Note: the PDK is modified. The flow below ran on IHP SG13G2 with a modified .lib file, in which the cells' delays, pin capacitances and power were randomly rescaled. The results are therefore not those of the original IHP SG13G2. The other PDK files (.lef, .gds, wire RC) are unchanged.

**config.mk**
```make
export PLATFORM = ihp-sg13g2
export DESIGN_NAME = qpsk_mimo_modulator
export DESIGN_NICKNAME = d
export VERILOG_FILES = /design/src/rtl/qpsk_mimo_modulator.sv
export SDC_FILE = /design/constraint.sdc
export NUM_CORES = 2
export LEC_CHECK = 0
export ABC_AREA = 1
export BUFFER_PORTS_ARGS = -buffer_cell sg13g2_buf_1
export CAP_MARGIN = 20
export CORE_MARGIN = 20
export CORE_UTILIZATION = 54
export CTS_BUF_LIST = sg13g2_buf_8 sg13g2_buf_16
export CTS_CLUSTER_SIZE = 7
export DETAILED_ROUTE_END_ITERATION = 8
export GPL_ROUTABILITY_DRIVEN = 0
export LIB_FILES = /design/modified/sg13g2_stdcell_typ_1p20V_25C.lib
export MAX_ROUTING_LAYER = Metal4
export PLACE_DENSITY = 0.87
export SLEW_MARGIN = 5
export SYNTH_ARGS = -nofsm -noshare
export SYNTH_HDL_FRONTEND = slang
export SYNTH_SLANG_ARGS = --single-unit
```
**constraint.sdc**
```tcl
create_clock -name i_clk -period 2.7 [get_ports i_clk]
set_input_delay 0.675 -clock i_clk [delete_from_list [all_inputs] [get_ports i_clk]]
set_output_delay 0.675 -clock i_clk [all_outputs]
set_load 0.01 [all_outputs]
```
**src/rtl/qpsk_mimo_modulator.sv**
```systemverilog
// Serial bits -> four QPSK symbols -> y_hat = R*x with upper-triangular R, add/subtract only.
// Optional feature macro MOD_NOISE_EN: deterministic 4-bit LFSR noise added to each y_i.
module qpsk_mimo_modulator #(
    parameter int R_W = 16,
    parameter int Y_W = 20
) (
    input  logic              i_clk,
    input  logic              i_reset_n,
    input  logic              i_r_load,
    input  logic [20*R_W-1:0] i_r,
    input  logic              i_bit_vld,
    input  logic              i_bit,
    output logic              o_bit_rdy,
    output logic              o_vld,
    input  logic              i_rdy,
    output logic [8*Y_W-1:0]  o_y_hat,
    output logic              o_busy
);

    typedef enum logic [1:0] {COLLECT, CALC, OUT} state_t;

    state_t              state, state_nxt;
    logic [2:0]          bit_cnt;
    logic [7:0]          bits;
    logic [20*R_W-1:0]   r_reg;
    logic [1:0]          row;
    logic                vld;
    logic                accept;
    logic                take;
    logic signed [Y_W-1:0] row_re, row_im;
    logic signed [Y_W-1:0] y_re, y_im;
    logic signed [R_W-1:0] ra, rb;
    logic signed [Y_W-1:0] a, b;
    int unsigned           k;

    assign accept    = (state == COLLECT) && i_bit_vld;
    assign take      = (state == OUT) && vld && i_rdy;
    assign o_vld     = vld;

    always_comb begin
        state_nxt = state;
        o_bit_rdy = 1'b0;
        o_busy    = 1'b1;
        case (state)
            COLLECT: begin
                o_bit_rdy = 1'b1;
                o_busy    = 1'b0;
                if (accept && bit_cnt == 3'd7) state_nxt = CALC;
            end
            CALC:    if (row == 2'd3) state_nxt = OUT;
            OUT:     if (take) state_nxt = COLLECT;
            default: state_nxt = COLLECT;
        endcase
    end

    // Row i sums r_ij*x_j for j>=i; entry (i,j) lives at k = j(j+1)/2 + i.
    // x is +-1 per component, so each product is a pair of conditional negations.
    always_comb begin
        row_re = '0;
        row_im = '0;
        ra     = '0;
        rb     = '0;
        a      = '0;
        b      = '0;
        k      = 0;
        for (int unsigned j = 0; j < 4; j++) begin
            if (j >= 32'(row)) begin
                k      = (j * (j + 1)) / 2 + 32'(row);
                ra     = r_reg[k*2*R_W +: R_W];
                rb     = r_reg[k*2*R_W + R_W +: R_W];
                a      = Y_W'(ra);
                b      = Y_W'(rb);
                row_re = row_re + (bits[2*j] ? -a : a) - (bits[2*j+1] ? -b : b);
                row_im = row_im + (bits[2*j+1] ? -a : a) + (bits[2*j] ? -b : b);
            end
        end
    end

`ifdef MOD_NOISE_EN
    logic [15:0]       lfsr;
    logic signed [3:0] n_re, n_im;

    assign n_re = lfsr[3:0];
    assign n_im = lfsr[7:4];
    assign y_re = row_re + Y_W'(n_re);
    assign y_im = row_im + Y_W'(n_im);

    always_ff @(posedge i_clk or negedge i_reset_n) begin
        if (!i_reset_n) begin
            lfsr <= 16'hACE1;
        end else if (state == CALC) begin
            lfsr <= {lfsr[14:0], lfsr[15] ^ lfsr[13] ^ lfsr[12] ^ lfsr[10]};
        end
    end
`else
    assign y_re = row_re;
    assign y_im = row_im;
`endif

    always_ff @(posedge i_clk or negedge i_reset_n) begin
        if (!i_reset_n) begin
            state   <= COLLECT;
            bit_cnt <= '0;
            bits    <= '0;
            r_reg   <= '0;
            row     <= '0;
            vld     <= 1'b0;
            o_y_hat <= '0;
        end else begin
            state <= state_nxt;
            if (i_r_load && state != CALC) r_reg <= i_r;
            if (accept) begin
                bits[bit_cnt] <= i_bit;
                bit_cnt       <= bit_cnt + 3'd1;
            end
            if (state == CALC) begin
                o_y_hat[32'(row)*2*Y_W +: 2*Y_W] <= {y_im, y_re};
                row <= row + 2'd1;
            end
            // o_vld rises one cycle after entering OUT, giving the 4+1 cycle latency.
            if (take) begin
                vld <= 1'b0;
            end else if (state == OUT) begin
                vld <= 1'b1;
            end
        end
    end

endmodule

```
**ihp-sg13g2_excerpts/config.mk**
```make
# Excerpt of ihp-sg13g2/config.mk
# A value set with ?= is a default, which the design's own settings replace.
export DONT_USE_CELLS += \
sg13g2_lgcp_1 \
sg13g2_sighold \
sg13g2_slgcp_1 \
sg13g2_dfrbp_2
export CORE_MARGIN ?= 17.5
export PLACE_DENSITY ?= 0.65
export MIN_ROUTING_LAYER    ?= Metal2
export MAX_ROUTING_LAYER    ?= Metal5
```
**ihp-sg13g2_excerpts/tech.lef**
```lef
# Excerpt of ihp-sg13g2/lef/sg13g2_tech.lef
LAYER Metal1
  TYPE ROUTING ;
  DIRECTION HORIZONTAL ;
  PITCH 0.42 ;
  WIDTH 0.16 ;
END Metal1
LAYER Metal2
  TYPE ROUTING ;
  DIRECTION VERTICAL ;
  PITCH 0.48 ;
  WIDTH 0.20 ;
END Metal2
LAYER Metal3
  TYPE ROUTING ;
  DIRECTION HORIZONTAL ;
  PITCH 0.42 ;
  WIDTH 0.20 ;
END Metal3
LAYER Metal4
  TYPE ROUTING ;
  DIRECTION VERTICAL ;
  PITCH 0.48 ;
  WIDTH 0.20 ;
END Metal4
LAYER Metal5
  TYPE ROUTING ;
  DIRECTION HORIZONTAL ;
  PITCH 0.42 ;
  WIDTH 0.20 ;
END Metal5
# Excerpt of ihp-sg13g2/lef/sg13g2_stdcell.lef
SITE CoreSite
  CLASS CORE ;
  SIZE 0.48 BY 3.78 ;
END CoreSite
```
**ihp-sg13g2_excerpts/setRC.tcl**
```tcl
# Excerpt of ihp-sg13g2/setRC.tcl
# Resistance in kohm and capacitance in pF, per um of wire. Final timing uses extracted values instead.
set_layer_rc -layer Metal2 -resistance 2.53519E-03 -capacitance 1.69121E-04
set_layer_rc -layer Metal3 -resistance 1.54329E-03 -capacitance 1.82832E-04
set_layer_rc -layer Metal4 -resistance 6.31424E-04 -capacitance 1.66454E-04
set_layer_rc -layer Metal5 -resistance 6.84051E-04 -capacitance 8.57431E-05
set_wire_rc -signal -resistance 2.07259E-03 -capacitance 1.73072E-04
set_wire_rc -clock -resistance 2.48603E-03 -capacitance 1.44812E-04
```
**ihp-sg13g2_excerpts/modified/cells.lib**
```liberty
/* modified .lib: these are not the original PDK's values */
/* An excerpt, not the whole library; the values are the modified ones that the flow read. It holds,
   for a selection of cell families, the type with the most instances after synthesis. It also
   covers part of the worst setup path after layout. Delay tables are given for some arcs of that
   path, cut to the rows and columns near its slews and loads. Of an arc's conditions, only those
   that set its delay on the path are kept. Further tables are examples, with their first few index
   points only. Other cells, attributes and tables are omitted. */
/* /design/modified/sg13g2_stdcell_typ_1p20V_25C.lib (modified) */
library (sg13g2_stdcell_typ_1p20V_25C) {
  delay_model : table_lookup;
  capacitive_load_unit (1,pf);
  leakage_power_unit : "1pW";
  time_unit : "1ns";
  voltage_unit : "1V";
  input_threshold_pct_fall : 50;
  input_threshold_pct_rise : 50;
  nom_voltage : 1.2;
  output_threshold_pct_fall : 50;
  output_threshold_pct_rise : 50;
  slew_lower_threshold_pct_fall : 20;
  slew_lower_threshold_pct_rise : 20;
  slew_upper_threshold_pct_fall : 80;
  slew_upper_threshold_pct_rise : 80;
  power_lut_template (POWER_7x7ds1) {
    variable_1 : input_transition_time;
    variable_2 : total_output_net_capacitance;
  }
  lu_table_template (TIMING_DELAY_7x7ds1) {
    variable_1 : input_net_transition;
    variable_2 : total_output_net_capacitance;
  }
  power_lut_template (passive_POWER_7x1ds1) {
    variable_1 : input_transition_time;
  }
  cell (sg13g2_a21oi_1) {
    area : 9.072;
    cell_leakage_power : 160.268;
    pin (Y) {
      direction : "output";
      function : "!((A1*A2)+B1)";
      internal_power () {
        related_pin : "B1";
        rise_power (POWER_7x7ds1) {
          index_1 ("0.0186, 0.0966, 0.174");
          index_2 ("0.001, 0.0234, 0.039");
          values ( \
            "0.00189611, 0.00227442, 0.00223953", \
            "0.00184585, 0.00206401, 0.00210462", \
            "0.00197606, 0.00199928, 0.00204959" \
          );
        }
      }
    }
    pin (A1) {
      direction : "input";
      capacitance : 0.00226044;
    }
    pin (A2) {
      direction : "input";
      capacitance : 0.00228712;
    }
    pin (B1) {
      direction : "input";
      capacitance : 0.00215872;
    }
  }
  cell (sg13g2_a221oi_1) {
    area : 14.5152;
    pin (Y) {
      direction : "output";
      function : "!((A1*A2)+(B1*B2)+C1)";
      timing () {
        related_pin : "A1";
        timing_sense : negative_unate;
        timing_type : combinational;
        when : "(A2 * B1 * !B2 * !C1)";
        cell_rise (TIMING_DELAY_7x7ds1) {
          index_1 ("0.0186, 0.0966, 0.174");
          index_2 ("0.001, 0.0234");
          values ( \
            "0.0662098, 0.190557", \
            "0.0837849, 0.209436", \
            "0.0959828, 0.223667" \
          );
        }
      }
    }
    pin (A1) {
      direction : "input";
      capacitance : 0.00222491;
    }
    pin (A2) {
      direction : "input";
      capacitance : 0.00225185;
    }
    pin (B1) {
      direction : "input";
      capacitance : 0.0021934;
    }
    pin (B2) {
      direction : "input";
      capacitance : 0.00226544;
    }
    pin (C1) {
      direction : "input";
      capacitance : 0.00214193;
    }
  }
  cell (sg13g2_and2_1) {
    area : 9.072;
    cell_leakage_power : 200.911;
    pin (X) {
      direction : "output";
      function : "(A*B)";
      timing () {
        related_pin : "A";
        timing_sense : positive_unate;
        timing_type : combinational;
        cell_rise (TIMING_DELAY_7x7ds1) {
          index_1 ("0.0186, 0.0966, 0.174");
          index_2 ("0.001, 0.0234");
          values ( \
            "0.0444193, 0.0905049", \
            "0.0659864, 0.112724", \
            "0.0801394, 0.127431" \
          );
        }
      }
    }
    pin (A) {
      direction : "input";
      capacitance : 0.0022883;
    }
    pin (B) {
      direction : "input";
      capacitance : 0.00228251;
    }
  }
  cell (sg13g2_buf_1) {
    area : 7.2576;
    cell_leakage_power : 232.769;
    pin (X) {
      direction : "output";
      function : "A";
    }
    pin (A) {
      direction : "input";
      capacitance : 0.00226339;
    }
  }
  cell (sg13g2_buf_8) {
    area : 23.5872;
    pin (X) {
      direction : "output";
      function : "A";
      timing () {
        related_pin : "A";
        timing_sense : positive_unate;
        timing_type : combinational;
        cell_fall (TIMING_DELAY_7x7ds1) {
          index_1 ("0.0186, 0.0966, 0.174");
          index_2 ("0.001, 0.1872");
          values ( \
            "0.0434982, 0.088723", \
            "0.0691366, 0.115196", \
            "0.0862065, 0.133759" \
          );
        }
      }
    }
    pin (A) {
      direction : "input";
      capacitance : 0.00856578;
    }
  }
  cell (sg13g2_dfrbpq_1) {
    area : 48.9888;
    cell_leakage_power : 684.091;
    pin (Q) {
      direction : "output";
      function : "IQ";
    }
    pin (CLK) {
      direction : "input";
      capacitance : 0.00265889;
      internal_power () {
        rise_power (passive_POWER_7x1ds1) {
          index_1 ("0.0186, 0.0966, 0.174");
          values ( \
            "0.0101631, 0.00980766, 0.00983195" \
          );
        }
      }
    }
    pin (D) {
      direction : "input";
      capacitance : 0.00136284;
    }
    pin (RESET_B) {
      direction : "input";
      capacitance : 0.00488319;
    }
    ff (IQ,IQN) {
      clear : "RESET_B'";
      clocked_on : "CLK";
      next_state : "D";
    }
  }
  cell (sg13g2_dfrbpq_2) {
    area : 50.8032;
    pin (Q) {
      direction : "output";
      function : "IQ";
      timing () {
        related_pin : "CLK";
        timing_sense : non_unate;
        timing_type : rising_edge;
        cell_fall (TIMING_DELAY_7x7ds1) {
          index_1 ("0.0186, 0.0966, 0.174");
          index_2 ("0.001, 0.0468");
          values ( \
            "0.135105, 0.185627", \
            "0.165542, 0.216006", \
            "0.186047, 0.236507" \
          );
        }
      }
    }
    pin (CLK) {
      direction : "input";
      capacitance : 0.0026679;
    }
    pin (D) {
      direction : "input";
      capacitance : 0.00136635;
    }
    pin (RESET_B) {
      direction : "input";
      capacitance : 0.00492549;
    }
    ff (IQ,IQN) {
      clear : "RESET_B'";
      clocked_on : "CLK";
      next_state : "D";
    }
  }
  cell (sg13g2_inv_1) {
    area : 5.4432;
    cell_leakage_power : 75.6038;
    pin (Y) {
      direction : "output";
      function : "!(A)";
    }
    pin (A) {
      direction : "input";
      capacitance : 0.00220794;
    }
  }
  cell (sg13g2_inv_8) {
    area : 18.144;
    pin (Y) {
      direction : "output";
      function : "!(A)";
      timing () {
        related_pin : "A";
        timing_sense : negative_unate;
        timing_type : combinational;
        cell_rise (TIMING_DELAY_7x7ds1) {
          index_1 ("0.0186, 0.0966");
          index_2 ("0.001, 0.1872");
          values ( \
            "0.0156784, 0.0812428", \
            "0.0288476, 0.121934" \
          );
        }
      }
    }
    pin (A) {
      direction : "input";
      capacitance : 0.017287;
    }
  }
  cell (sg13g2_mux2_1) {
    area : 18.144;
    cell_leakage_power : 315.314;
    pin (X) {
      direction : "output";
      function : "(!S*A0)+(S*A1)";
      timing () {
        related_pin : "A0";
        timing_sense : positive_unate;
        timing_type : combinational;
        cell_rise (TIMING_DELAY_7x7ds1) {
          index_1 ("0.0186, 0.0966, 0.174");
          index_2 ("0.001, 0.0234");
          values ( \
            "0.0730967, 0.138437", \
            "0.105955, 0.171603", \
            "0.128315, 0.194789" \
          );
        }
      }
      internal_power () {
        related_pin : "S";
        rise_power (POWER_7x7ds1) {
          index_1 ("0.0186, 0.0966, 0.174");
          index_2 ("0.001, 0.0234, 0.039");
          values ( \
            "0.0058999, 0.00614729, 0.00616517", \
            "0.00584053, 0.00607537, 0.00611333", \
            "0.00582025, 0.00600907, 0.00604911" \
          );
        }
      }
    }
    pin (A0) {
      direction : "input";
      capacitance : 0.00225225;
    }
    pin (A1) {
      direction : "input";
      capacitance : 0.00233653;
    }
    pin (S) {
      direction : "input";
      capacitance : 0.00409075;
    }
  }
  cell (sg13g2_nand2_1) {
    area : 7.2576;
    cell_leakage_power : 83.683;
    pin (Y) {
      direction : "output";
      function : "!(A*B)";
    }
    pin (A) {
      direction : "input";
      capacitance : 0.00308795;
    }
    pin (B) {
      direction : "input";
      capacitance : 0.00318659;
    }
  }
  cell (sg13g2_nand2_2) {
    area : 10.8864;
    pin (Y) {
      direction : "output";
      function : "!(A*B)";
      timing () {
        related_pin : "A";
        timing_sense : negative_unate;
        timing_type : combinational;
        cell_fall (TIMING_DELAY_7x7ds1) {
          index_1 ("0.0186, 0.0966");
          index_2 ("0.001, 0.0468, 0.078");
          values ( \
            "0.0194313, 0.0899409, 0.136489", \
            "0.0340649, 0.118919, 0.166034" \
          );
        }
      }
    }
    pin (A) {
      direction : "input";
      capacitance : 0.00598303;
    }
    pin (B) {
      direction : "input";
      capacitance : 0.00611305;
    }
  }
  cell (sg13g2_nor2_1) {
    area : 7.2576;
    cell_leakage_power : 87.0697;
    pin (Y) {
      direction : "output";
      function : "!(A+B)";
    }
    pin (A) {
      direction : "input";
      capacitance : 0.00301027;
    }
    pin (B) {
      direction : "input";
      capacitance : 0.00288987;
    }
  }
  cell (sg13g2_nor2_2) {
    area : 10.8864;
    pin (Y) {
      direction : "output";
      function : "!(A+B)";
      timing () {
        related_pin : "B";
        timing_sense : negative_unate;
        timing_type : combinational;
        cell_rise (TIMING_DELAY_7x7ds1) {
          index_1 ("0.0186, 0.0966, 0.174");
          index_2 ("0.001, 0.0234");
          values ( \
            "0.0276442, 0.0883923", \
            "0.0459106, 0.118585", \
            "0.0553099, 0.143836" \
          );
        }
      }
    }
    pin (A) {
      direction : "input";
      capacitance : 0.00574529;
    }
    pin (B) {
      direction : "input";
      capacitance : 0.00554828;
    }
  }
  cell (sg13g2_o21ai_1) {
    area : 9.072;
    cell_leakage_power : 274.809;
    pin (Y) {
      direction : "output";
      function : "!((A1+A2)*B1)";
      timing () {
        related_pin : "A1";
        timing_sense : negative_unate;
        timing_type : combinational;
        cell_rise (TIMING_DELAY_7x7ds1) {
          index_1 ("0.0186, 0.0966");
          index_2 ("0.001, 0.0234, 0.039");
          values ( \
            "0.0541416, 0.181138, 0.268097", \
            "0.0772321, 0.207386, 0.294574" \
          );
        }
      }
    }
    pin (A1) {
      direction : "input";
      capacitance : 0.0028321;
    }
    pin (A2) {
      direction : "input";
      capacitance : 0.0028061;
    }
    pin (B1) {
      direction : "input";
      capacitance : 0.00269609;
    }
  }
  cell (sg13g2_or2_1) {
    area : 9.072;
    cell_leakage_power : 132.129;
    pin (X) {
      direction : "output";
      function : "(A+B)";
      timing () {
        related_pin : "A";
        timing_sense : positive_unate;
        timing_type : combinational;
        cell_rise (TIMING_DELAY_7x7ds1) {
          index_1 ("0.0186, 0.0966, 0.174");
          index_2 ("0.001, 0.0234");
          values ( \
            "0.062567, 0.135799", \
            "0.103819, 0.177631", \
            "0.130422, 0.205199" \
          );
        }
      }
    }
    pin (A) {
      direction : "input";
      capacitance : 0.00271563;
    }
    pin (B) {
      direction : "input";
      capacitance : 0.00252683;
    }
  }
  cell (sg13g2_xnor2_1) {
    area : 14.5152;
    cell_leakage_power : 412.906;
    pin (Y) {
      direction : "output";
      function : "!(A^B)";
      timing () {
        related_pin : "A";
        timing_sense : non_unate;
        timing_type : combinational;
        cell_rise (TIMING_DELAY_7x7ds1) {
          index_1 ("0.0186, 0.0966, 0.174, 0.3294");
          index_2 ("0.001, 0.0234");
          values ( \
            "0.0342695, 0.117441", \
            "0.0516208, 0.137707", \
            "0.0623997, 0.155211", \
            "0.0767844, 0.186173" \
          );
        }
      }
    }
    pin (A) {
      direction : "input";
      capacitance : 0.00528448;
    }
    pin (B) {
      direction : "input";
      capacitance : 0.00478301;
    }
  }
}
```
(results with the modified .lib)
After elaboration in Yosys (flattened, before gate mapping) --
Cells that the tools add are included.
Cells by class: multiplexer cells 34, reduce and logical (&&, ||, !) cells 9, equality and inequality tests 8, $mul 1, shift operators 10, $lt $le $gt $ge 5, add/sub/neg operators 32
Operator list (number):
- $shiftx 320x10->16 | 3
- $shiftx 320x9->16 | 3
- $mux 20 | 22
- $shiftx 320x11->16 | 1
- $shiftx 320x8->16 | 1
- $add 20x20->20 | 10
- $bwmux 160 | 1
- $neg 16->20 | 8
- $shift 40x34->160 const A | 1
- $shiftx 40x34->160 | 1
- $sub 20x20->20 | 4
- $neg 8->34 | 1
- $add 8x5->9 const B | 2
- $add 9x5->10 const B | 1
- $add 7x5->8 const B | 1
- $bwmux 8 | 1
- $logic_and 1x1->1 | 6
- $mux 2 | 3
- $pmux 2 s3 | 1
- $mul 2x3->5 const B | 1
- $mux 1 | 5
- $add 3x2->4 const A | 1
- $eq 2x2->1 const B | 2
- $ge 1x2->1 const A | 2
- 15 further kinds | 17
Storage, ports and cells: output and inout port bits 163, register bits after elaboration 496, word-level logic and storage cells 106

Logic depth before layout (Yosys ltp) --
depth in word-level cells 16, gate-level depth with buffers 55

Least setup slack after synthesis --
Ideal clock, no wire load.
kind reg-to-reg, from register row[1], to register o_y_hat[119], data arrival time 2.607 ns, cell stages (with the launch flop) 43, slack -0.004 ns, clock period less this slack 2.704 ns, path buffers 4, path through dfrbpq_1 > buf_16 > nor2_2 > buf_8 > buf_16 > buf_16 > a22oi_1 > nand2_1 > a21oi_2 > nand3b_1 > nand3b_1 > nand2b_2 > nor2b_2 > nand3_1 > nand2b_2 > nand2b_2 > nor2b_2 > nand3_1 > (+7 left out) > nor2_2 > nor2_2 > nand2_1 > a21oi_2 > nand2b_1 > nand2_1 > xnor2_1 > xor2_1 > a21oi_2 > inv_2 > nand2b_2 > nand2_1 > xnor2_1 > xnor2_1 > xnor2_1 > a21oi_2 > xnor2_1 > a21oi_2
On the way: word-level cells in the longest chain between the ends 16, elaborated cells on any way between the ends 67
RTL lines:
- start, declared | RTL line 26 | logic [1:0] row;
- start signal, assigned | RTL line 118 | row <= row + 2'd1;
- $add 7x5->8 | RTL line 70 | rb = r_reg[k*2*R_W + R_W +: R_W];
- $shiftx 320x9->16 | RTL line 70
- $neg 16->20 | RTL line 73, 74
- $mux 20, on equally long branches | RTL line 73, 74
- $sub 20x20->20 / $add 20x20->20 (equally long branches) | RTL line 73, 74
- $mux 20 | RTL line 67 | if (j >= 32'(row)) begin
- $add 20x20->20, on equally long branches | RTL line 73, 74
- $sub 20x20->20 / $add 20x20->20 (equally long branches) | RTL line 73, 74
- $mux 20 | RTL line 67
- $add 20x20->20, on equally long branches | RTL line 73, 74
- $sub 20x20->20 / $add 20x20->20 (equally long branches) | RTL line 73, 74
- $mux 20 | RTL line 67
- $add 20x20->20, on equally long branches | RTL line 73, 74
- $sub 20x20->20 / $add 20x20->20 (equally long branches) | RTL line 73, 74
- $shiftx 40x34->160 | RTL line 117 | o_y_hat[32'(row)*2*Y_W +: 2*Y_W] <= {y_im, y_re};
- $bwmux 160 (*) | RTL line 117
- end signal, assigned by index | RTL line 117
- end, declared | RTL line 16 | output logic [8*Y_W-1:0] o_y_hat,
Every way passes the cells marked *; elsewhere a longest branch is shown, timed or not. A chain may end at the register's enable or synchronous reset.

Final worst setup path --
from register row[0], to register o_y_hat[154]
The elaborated chain is that of the path after synthesis.

The excerpt's cells in the synthesized netlist --
Cells by type:
- a21oi_1 | number 580, area 5261.8 um2
- nor2_1 | number 519, area 3766.7 um2
- nand2_1 | number 508, area 3686.9 um2
- dfrbpq_1 | number 484, area 23710.6 um2
- inv_1 | number 456, area 2482.1 um2
- mux2_1 | number 330, area 5987.5 um2
- xnor2_1 | number 317, area 4601.3 um2
- buf_1 | number 208, area 1509.6 um2
- o21ai_1 | number 173, area 1569.5 um2
- and2_1 | number 57, area 517.1 um2
- nor2_2 | number 55, area 598.8 um2
- a221oi_1 | number 41, area 595.1 um2
- nand2_2 | number 39, area 424.6 um2
- buf_8 | number 24, area 566.1 um2
- or2_1 | number 11, area 99.8 um2
- inv_8 | number 3, area 54.4 um2
- types not in the excerpt (21) | number 801, area 9463.9 um2
- all cells | number 4606, area 64895.6 um2

Worst setup path after layout, arc by arc --
Loads are pin plus wire capacitance. Wire resistance can move a delay away from a plain table lookup.
Start of the path: kind reg-to-reg, launch clock arrival 0.2214 ns
Arc by arc:
- dfrbpq_2 | timing arc CLK->Q, edge in and out rise->fall, wire delay to the input 0.0000 ns, slew at the input 0.0163 ns, load capacitance 0.0350 pF, cell delay 0.1711 ns
- buf_8 | timing arc A->X, edge in and out fall->fall, wire delay to the input 0.0006 ns, slew at the input 0.0539 ns, load capacitance 0.0393 pF, cell delay 0.0643 ns
- inv_8 | timing arc A->Y, edge in and out fall->rise, wire delay to the input 0.0006 ns, slew at the input 0.0209 ns, load capacitance 0.0310 pF, cell delay 0.0266 ns
- nor2_2 | timing arc A->Y, edge in and out rise->fall, wire delay to the input 0.0004 ns, slew at the input 0.0221 ns, load capacitance 0.0169 pF, cell delay 0.0395 ns
- buf_8 | timing arc A->X, edge in and out fall->fall, wire delay to the input 0.0002 ns, slew at the input 0.0319 ns, load capacitance 0.0616 pF, cell delay 0.0624 ns
- buf_8 | timing arc A->X, edge in and out fall->fall, wire delay to the input 0.0003 ns, slew at the input 0.0259 ns, load capacitance 0.0157 pF, cell delay 0.0495 ns
- a221oi_1 | timing arc A1->Y, edge in and out fall->rise, wire delay to the input 0.0000 ns, slew at the input 0.0149 ns, load capacitance 0.0037 pF, cell delay 0.0802 ns
- buf_2 | timing arc A->X, edge in and out rise->rise, wire delay to the input 0.0000 ns, slew at the input 0.0719 ns, load capacitance 0.0215 pF, cell delay 0.0780 ns
- nand3_1 | timing arc C->Y, edge in and out rise->fall, wire delay to the input 0.0006 ns, slew at the input 0.0378 ns, load capacitance 0.0205 pF, cell delay 0.1273 ns
- nand2b_2 | timing arc A_N->Y, edge in and out fall->fall, wire delay to the input 0.0007 ns, slew at the input 0.1302 ns, load capacitance 0.0146 pF, cell delay 0.1153 ns
- nor2b_2 | timing arc A->Y, edge in and out fall->rise, wire delay to the input 0.0002 ns, slew at the input 0.0412 ns, load capacitance 0.0164 pF, cell delay 0.0745 ns
- nand2_2 | timing arc A->Y, edge in and out rise->fall, wire delay to the input 0.0002 ns, slew at the input 0.0756 ns, load capacitance 0.0108 pF, cell delay 0.0474 ns
- (+25 left out)
- a21oi_2 | timing arc A2->Y, edge in and out rise->fall, wire delay to the input 0.0000 ns, slew at the input 0.0240 ns, load capacitance 0.0097 pF, cell delay 0.0379 ns
- nand2_2 | timing arc B->Y, edge in and out fall->rise, wire delay to the input 0.0001 ns, slew at the input 0.0326 ns, load capacitance 0.0066 pF, cell delay 0.0262 ns
- xnor2_1 | timing arc A->Y, edge in and out rise->rise, wire delay to the input 0.0001 ns, slew at the input 0.0202 ns, load capacitance 0.0153 pF, cell delay 0.0875 ns
- xnor2_1 | timing arc A->Y, edge in and out rise->rise, wire delay to the input 0.0002 ns, slew at the input 0.0966 ns, load capacitance 0.0144 pF, cell delay 0.1033 ns
- nor2_2 | timing arc A->Y, edge in and out rise->fall, wire delay to the input 0.0001 ns, slew at the input 0.0925 ns, load capacitance 0.0099 pF, cell delay 0.0572 ns
- buf_2 | timing arc A->X, edge in and out fall->fall, wire delay to the input 0.0001 ns, slew at the input 0.0350 ns, load capacitance 0.0072 pF, cell delay 0.0532 ns
- nor2_2 | timing arc B->Y, edge in and out fall->rise, wire delay to the input 0.0001 ns, slew at the input 0.0170 ns, load capacitance 0.0104 pF, cell delay 0.0526 ns
- buf_1 | timing arc A->X, edge in and out rise->rise, wire delay to the input 0.0001 ns, slew at the input 0.0518 ns, load capacitance 0.0078 pF, cell delay 0.0578 ns
- buf_1 | timing arc A->X, edge in and out rise->rise, wire delay to the input 0.0001 ns, slew at the input 0.0286 ns, load capacitance 0.0076 pF, cell delay 0.0506 ns
- xor2_1 | timing arc B->X, edge in and out rise->rise, wire delay to the input 0.0001 ns, slew at the input 0.0276 ns, load capacitance 0.0046 pF, cell delay 0.0626 ns
- buf_2 | timing arc A->X, edge in and out rise->rise, wire delay to the input 0.0000 ns, slew at the input 0.0410 ns, load capacitance 0.0308 pF, cell delay 0.0773 ns
- a21oi_1 | timing arc A1->Y, edge in and out rise->fall, wire delay to the input 0.0003 ns, slew at the input 0.0499 ns, load capacitance 0.0038 pF, cell delay 0.0396 ns
End of the path: data arrival time 3.5066 ns, required time 2.8528 ns, slack -0.6538 ns

(results with the modified .lib)
==> results.toml <==
[routing]
metal3WireLength_mm = 85.0
dr_wl_metal4_mm = 29.2
drtIter0Drc = 4455
wire_per_inst_microns = 32.1
drt-total-wl_mm = 204
wl_metal2_mm = 89.3
ant_nets = 0
via_count = 41900
drc = 0
viasPerCell = 6.61
dr.pass1.iters = 6
top_layer = "Metal4"

[setup_path]
cp.required_ps = 2850
r2r-start = "row[0]$_DFFE_PN0P_"
worstSetupStartpoint = "row[0]$_DFFE_PN0P_"
cp_common_cell = "nor2_2"
max_stage_delay_ps = 170
reg2reg_to = "o_y_hat[154]$_DFFE_PN0P_"
reg2reg_depth = 48
reg2reg_slack_ps = -650
worstSetupPathType = "reg2reg"
slowest_stage = "dfrbpq_2"
worstPathArrival_ps = 3510
cp_max_fo = 7
crit_path_start_kind = "register"
endpoint = "o_y_hat[154]$_DFFE_PN0P_"
endpoint_kind = "register"

[timing]
finalCriticalPeriod_ps = 3350
rsz0062_at_grt = "yes"
hold_violations = 0
fin_ws_ps = -654
tightest_slew_ps = 558
drv_fanout = 1
slew_headroom = 0.778
skew_ps = 61.3
report.final.setup_viol = 101
slew_viol_final = 0
timing.final.crit_share = 1.24
max_clock_freq_mhz = 298

[yosys]
synth_area_leaders = "dfrbpq_1, mux2_1, a21oi_1"
yosysTopAreaCellShare = 0.365
ys_types = 37
synth_seq_cells = 484
syn_nets = 4932
yosys.cell_count.top_type = "a21oi_1"
synth_top_flop_cell = "dfrbpq_1"
netlist_area_sq_um = 64900
synth_common_cells = "a21oi_1, nor2_1, nand2_1"
ys_warn_count = 1
yosysTopAreaCell = "dfrbpq_1"
syn-mean-instance-area_sq_um = 14.1
synth_seq_area_share = 0.365
netlist_instances = 4606

[global_routing]
grt_max_degree = 17
grt_pass1_vias = 37800
grt_usage = 0.225
grt_first_pass_wirelength_mm = 286
overflow = 0
antenna_found_initial = 2

[clock_tree]
cts-htree-levels = 4
cts_tree = "done"
numCtsBuffers = 87
ctsLongestPathBuffers = 3
clkLatencyLatePin_ps = 260
root_buffer = "buf_16"
cts.sink_count = 484
clk_pin_slew_worst_paths_ps = 20

[floorplanning]
die_h_microns = 387
io_pins = 489
fp.dieW_microns = 387
rows = 91
coreArea_sq_um = 119000
die_area_sq_um = 150000
start_util = 0.545
tap_cells = 0

[finish]
area_delta_synth_final_pct = 26.3
largest_reg_flops = 320
final_nets = 6648
final_cells = 6335
antenna_cells = 0
drive_gt1_frac = 0.125

[min_path]
min_path_type = "reg2reg"

[run_status]
outcome = "complete, but fails checks"
violations = "max-fanout violations, negative setup slack"

[placement]
dpl.hpwl_mm = 140
placed_cells = 6060
portBuffers = 488

[job]
cap_violations = 0
## worst max-delay path: cells and delay by family, from the launching register on
family	cells	cell delay [ps]
compound gates	7	350
buf+inv	17	940
simple gates	16	1070
xor+xnor	8	730
flops	1	170
## cell usage in the layout, fill, tap and decap left out, types with 7 or more instances in the layout
cell,netlist,final
nor2b_2,15,21
buf_1,208,1786
a21oi_2,64,206
nand3b_1,16,16
buf_2,22,109
nor3_1,7,7
nor2_1,519,471
and2_1,57,55
xnor2_1,317,317
nor2_2,55,103
mux2_1,330,330
or2_1,11,11
nand3_1,121,121
buf_8,24,26
a22oi_1,97,97
inv_1,456,436
nand2_2,39,123
nand2_1,508,424
o21ai_1,173,173
dfrbpq_1,484,482
a221oi_1,41,41
xor2_1,107,107
inv_2,21,43
buf_4,29,16
buf_16,16,98
a21o_1,16,16
nor2b_1,67,61
nand2b_2,17,26
a21oi_1,580,438
nand2b_1,157,148
## through the flow
| step | setup TNS, ps | util | area (sq um) | setup WS [ps] | hold slack (ps) |
|---|---|---|---|---|---|
| 2_1_floorplan | -11.0 | - | 64900 | -2.74 | 225 |
| 3_3_place_gp | -6760 | 0.626 | 74600 | -217 | 216 |
| 3_5_place_dp | -13450 | 0.626 | 74600 | -345 | 218 |
| 4_1_cts | -14870 | 0.678 | 80700 | -324 | 222 |
| 5_1_grt | -53770 | 0.688 | 82000 | -799 | 123 |
| 6_report | -34950 | 0.688 | 82000 | -654 | 218 |
## per-layer routing
metal,vias up,track usage
Metal1,18700,-
Metal2,19100,0.397
Metal3,4011,0.247
Metal4,0,0.0253
Metal5,-,-
## timing repair
item | CTS | global route
pin swaps | 104 | 193
hold buffers | 0 | 0
resized for setup | 192 | 197
gates cloned | 0 | 0
setup buffers | 113 | 97
endpoints found under the hold margin | 0 | 0
endpoints found under the setup margin | 83 | 124
## worst min path at each step
stage / slack, ps / from / depth (start not counted) / endpoint
after detailed placement: 220 / o_y_hat[39]$_DFFE_PN0P_ / 2 / o_y_hat[39]$_DFFE_PN0P_
final: 220 / o_y_hat[39]$_DFFE_PN0P_ / 2 / o_y_hat[39]$_DFFE_PN0P_
after floorplan: 220 / o_y_hat[18]$_DFFE_PN0P_ / 2 / o_y_hat[18]$_DFFE_PN0P_
after global placement: 220 / o_y_hat[39]$_DFFE_PN0P_ / 2 / o_y_hat[39]$_DFFE_PN0P_
after global routing: 120 / bit_cnt[2]$_DFFE_PN0P_ / 2 / bits[5]$_DFFE_PN0P_
after CTS: 220 / o_y_hat[39]$_DFFE_PN0P_ / 2 / o_y_hat[39]$_DFFE_PN0P_
## layout make-up
class	instances	area [sq um]
fillers	4887	37100
multi-input cells	3328	36200
flip-flops and latches	484	23700
repair buffers	1937	14800
clock buffers	98	4450
inverters	484	2780
clock inverters	4	21.8
## logic make-up after synthesis
| kind of cell | after synthesis | share of synthesized area |
|---|---|---|
| AND/OR/NAND/NOR | 1603 | 0.202 |
| buffers and inverters | 794 | 0.0973 |
| XOR/XNOR | 424 | 0.0948 |
| AO/OA/AOI/OAI | 971 | 0.148 |
| flip-flops | 484 | 0.365 |
| multiplexers | 330 | 0.0923 |
Power is not shown: default switching activity piles up to over one toggle a cycle in this logic, so the estimate is an artifact.
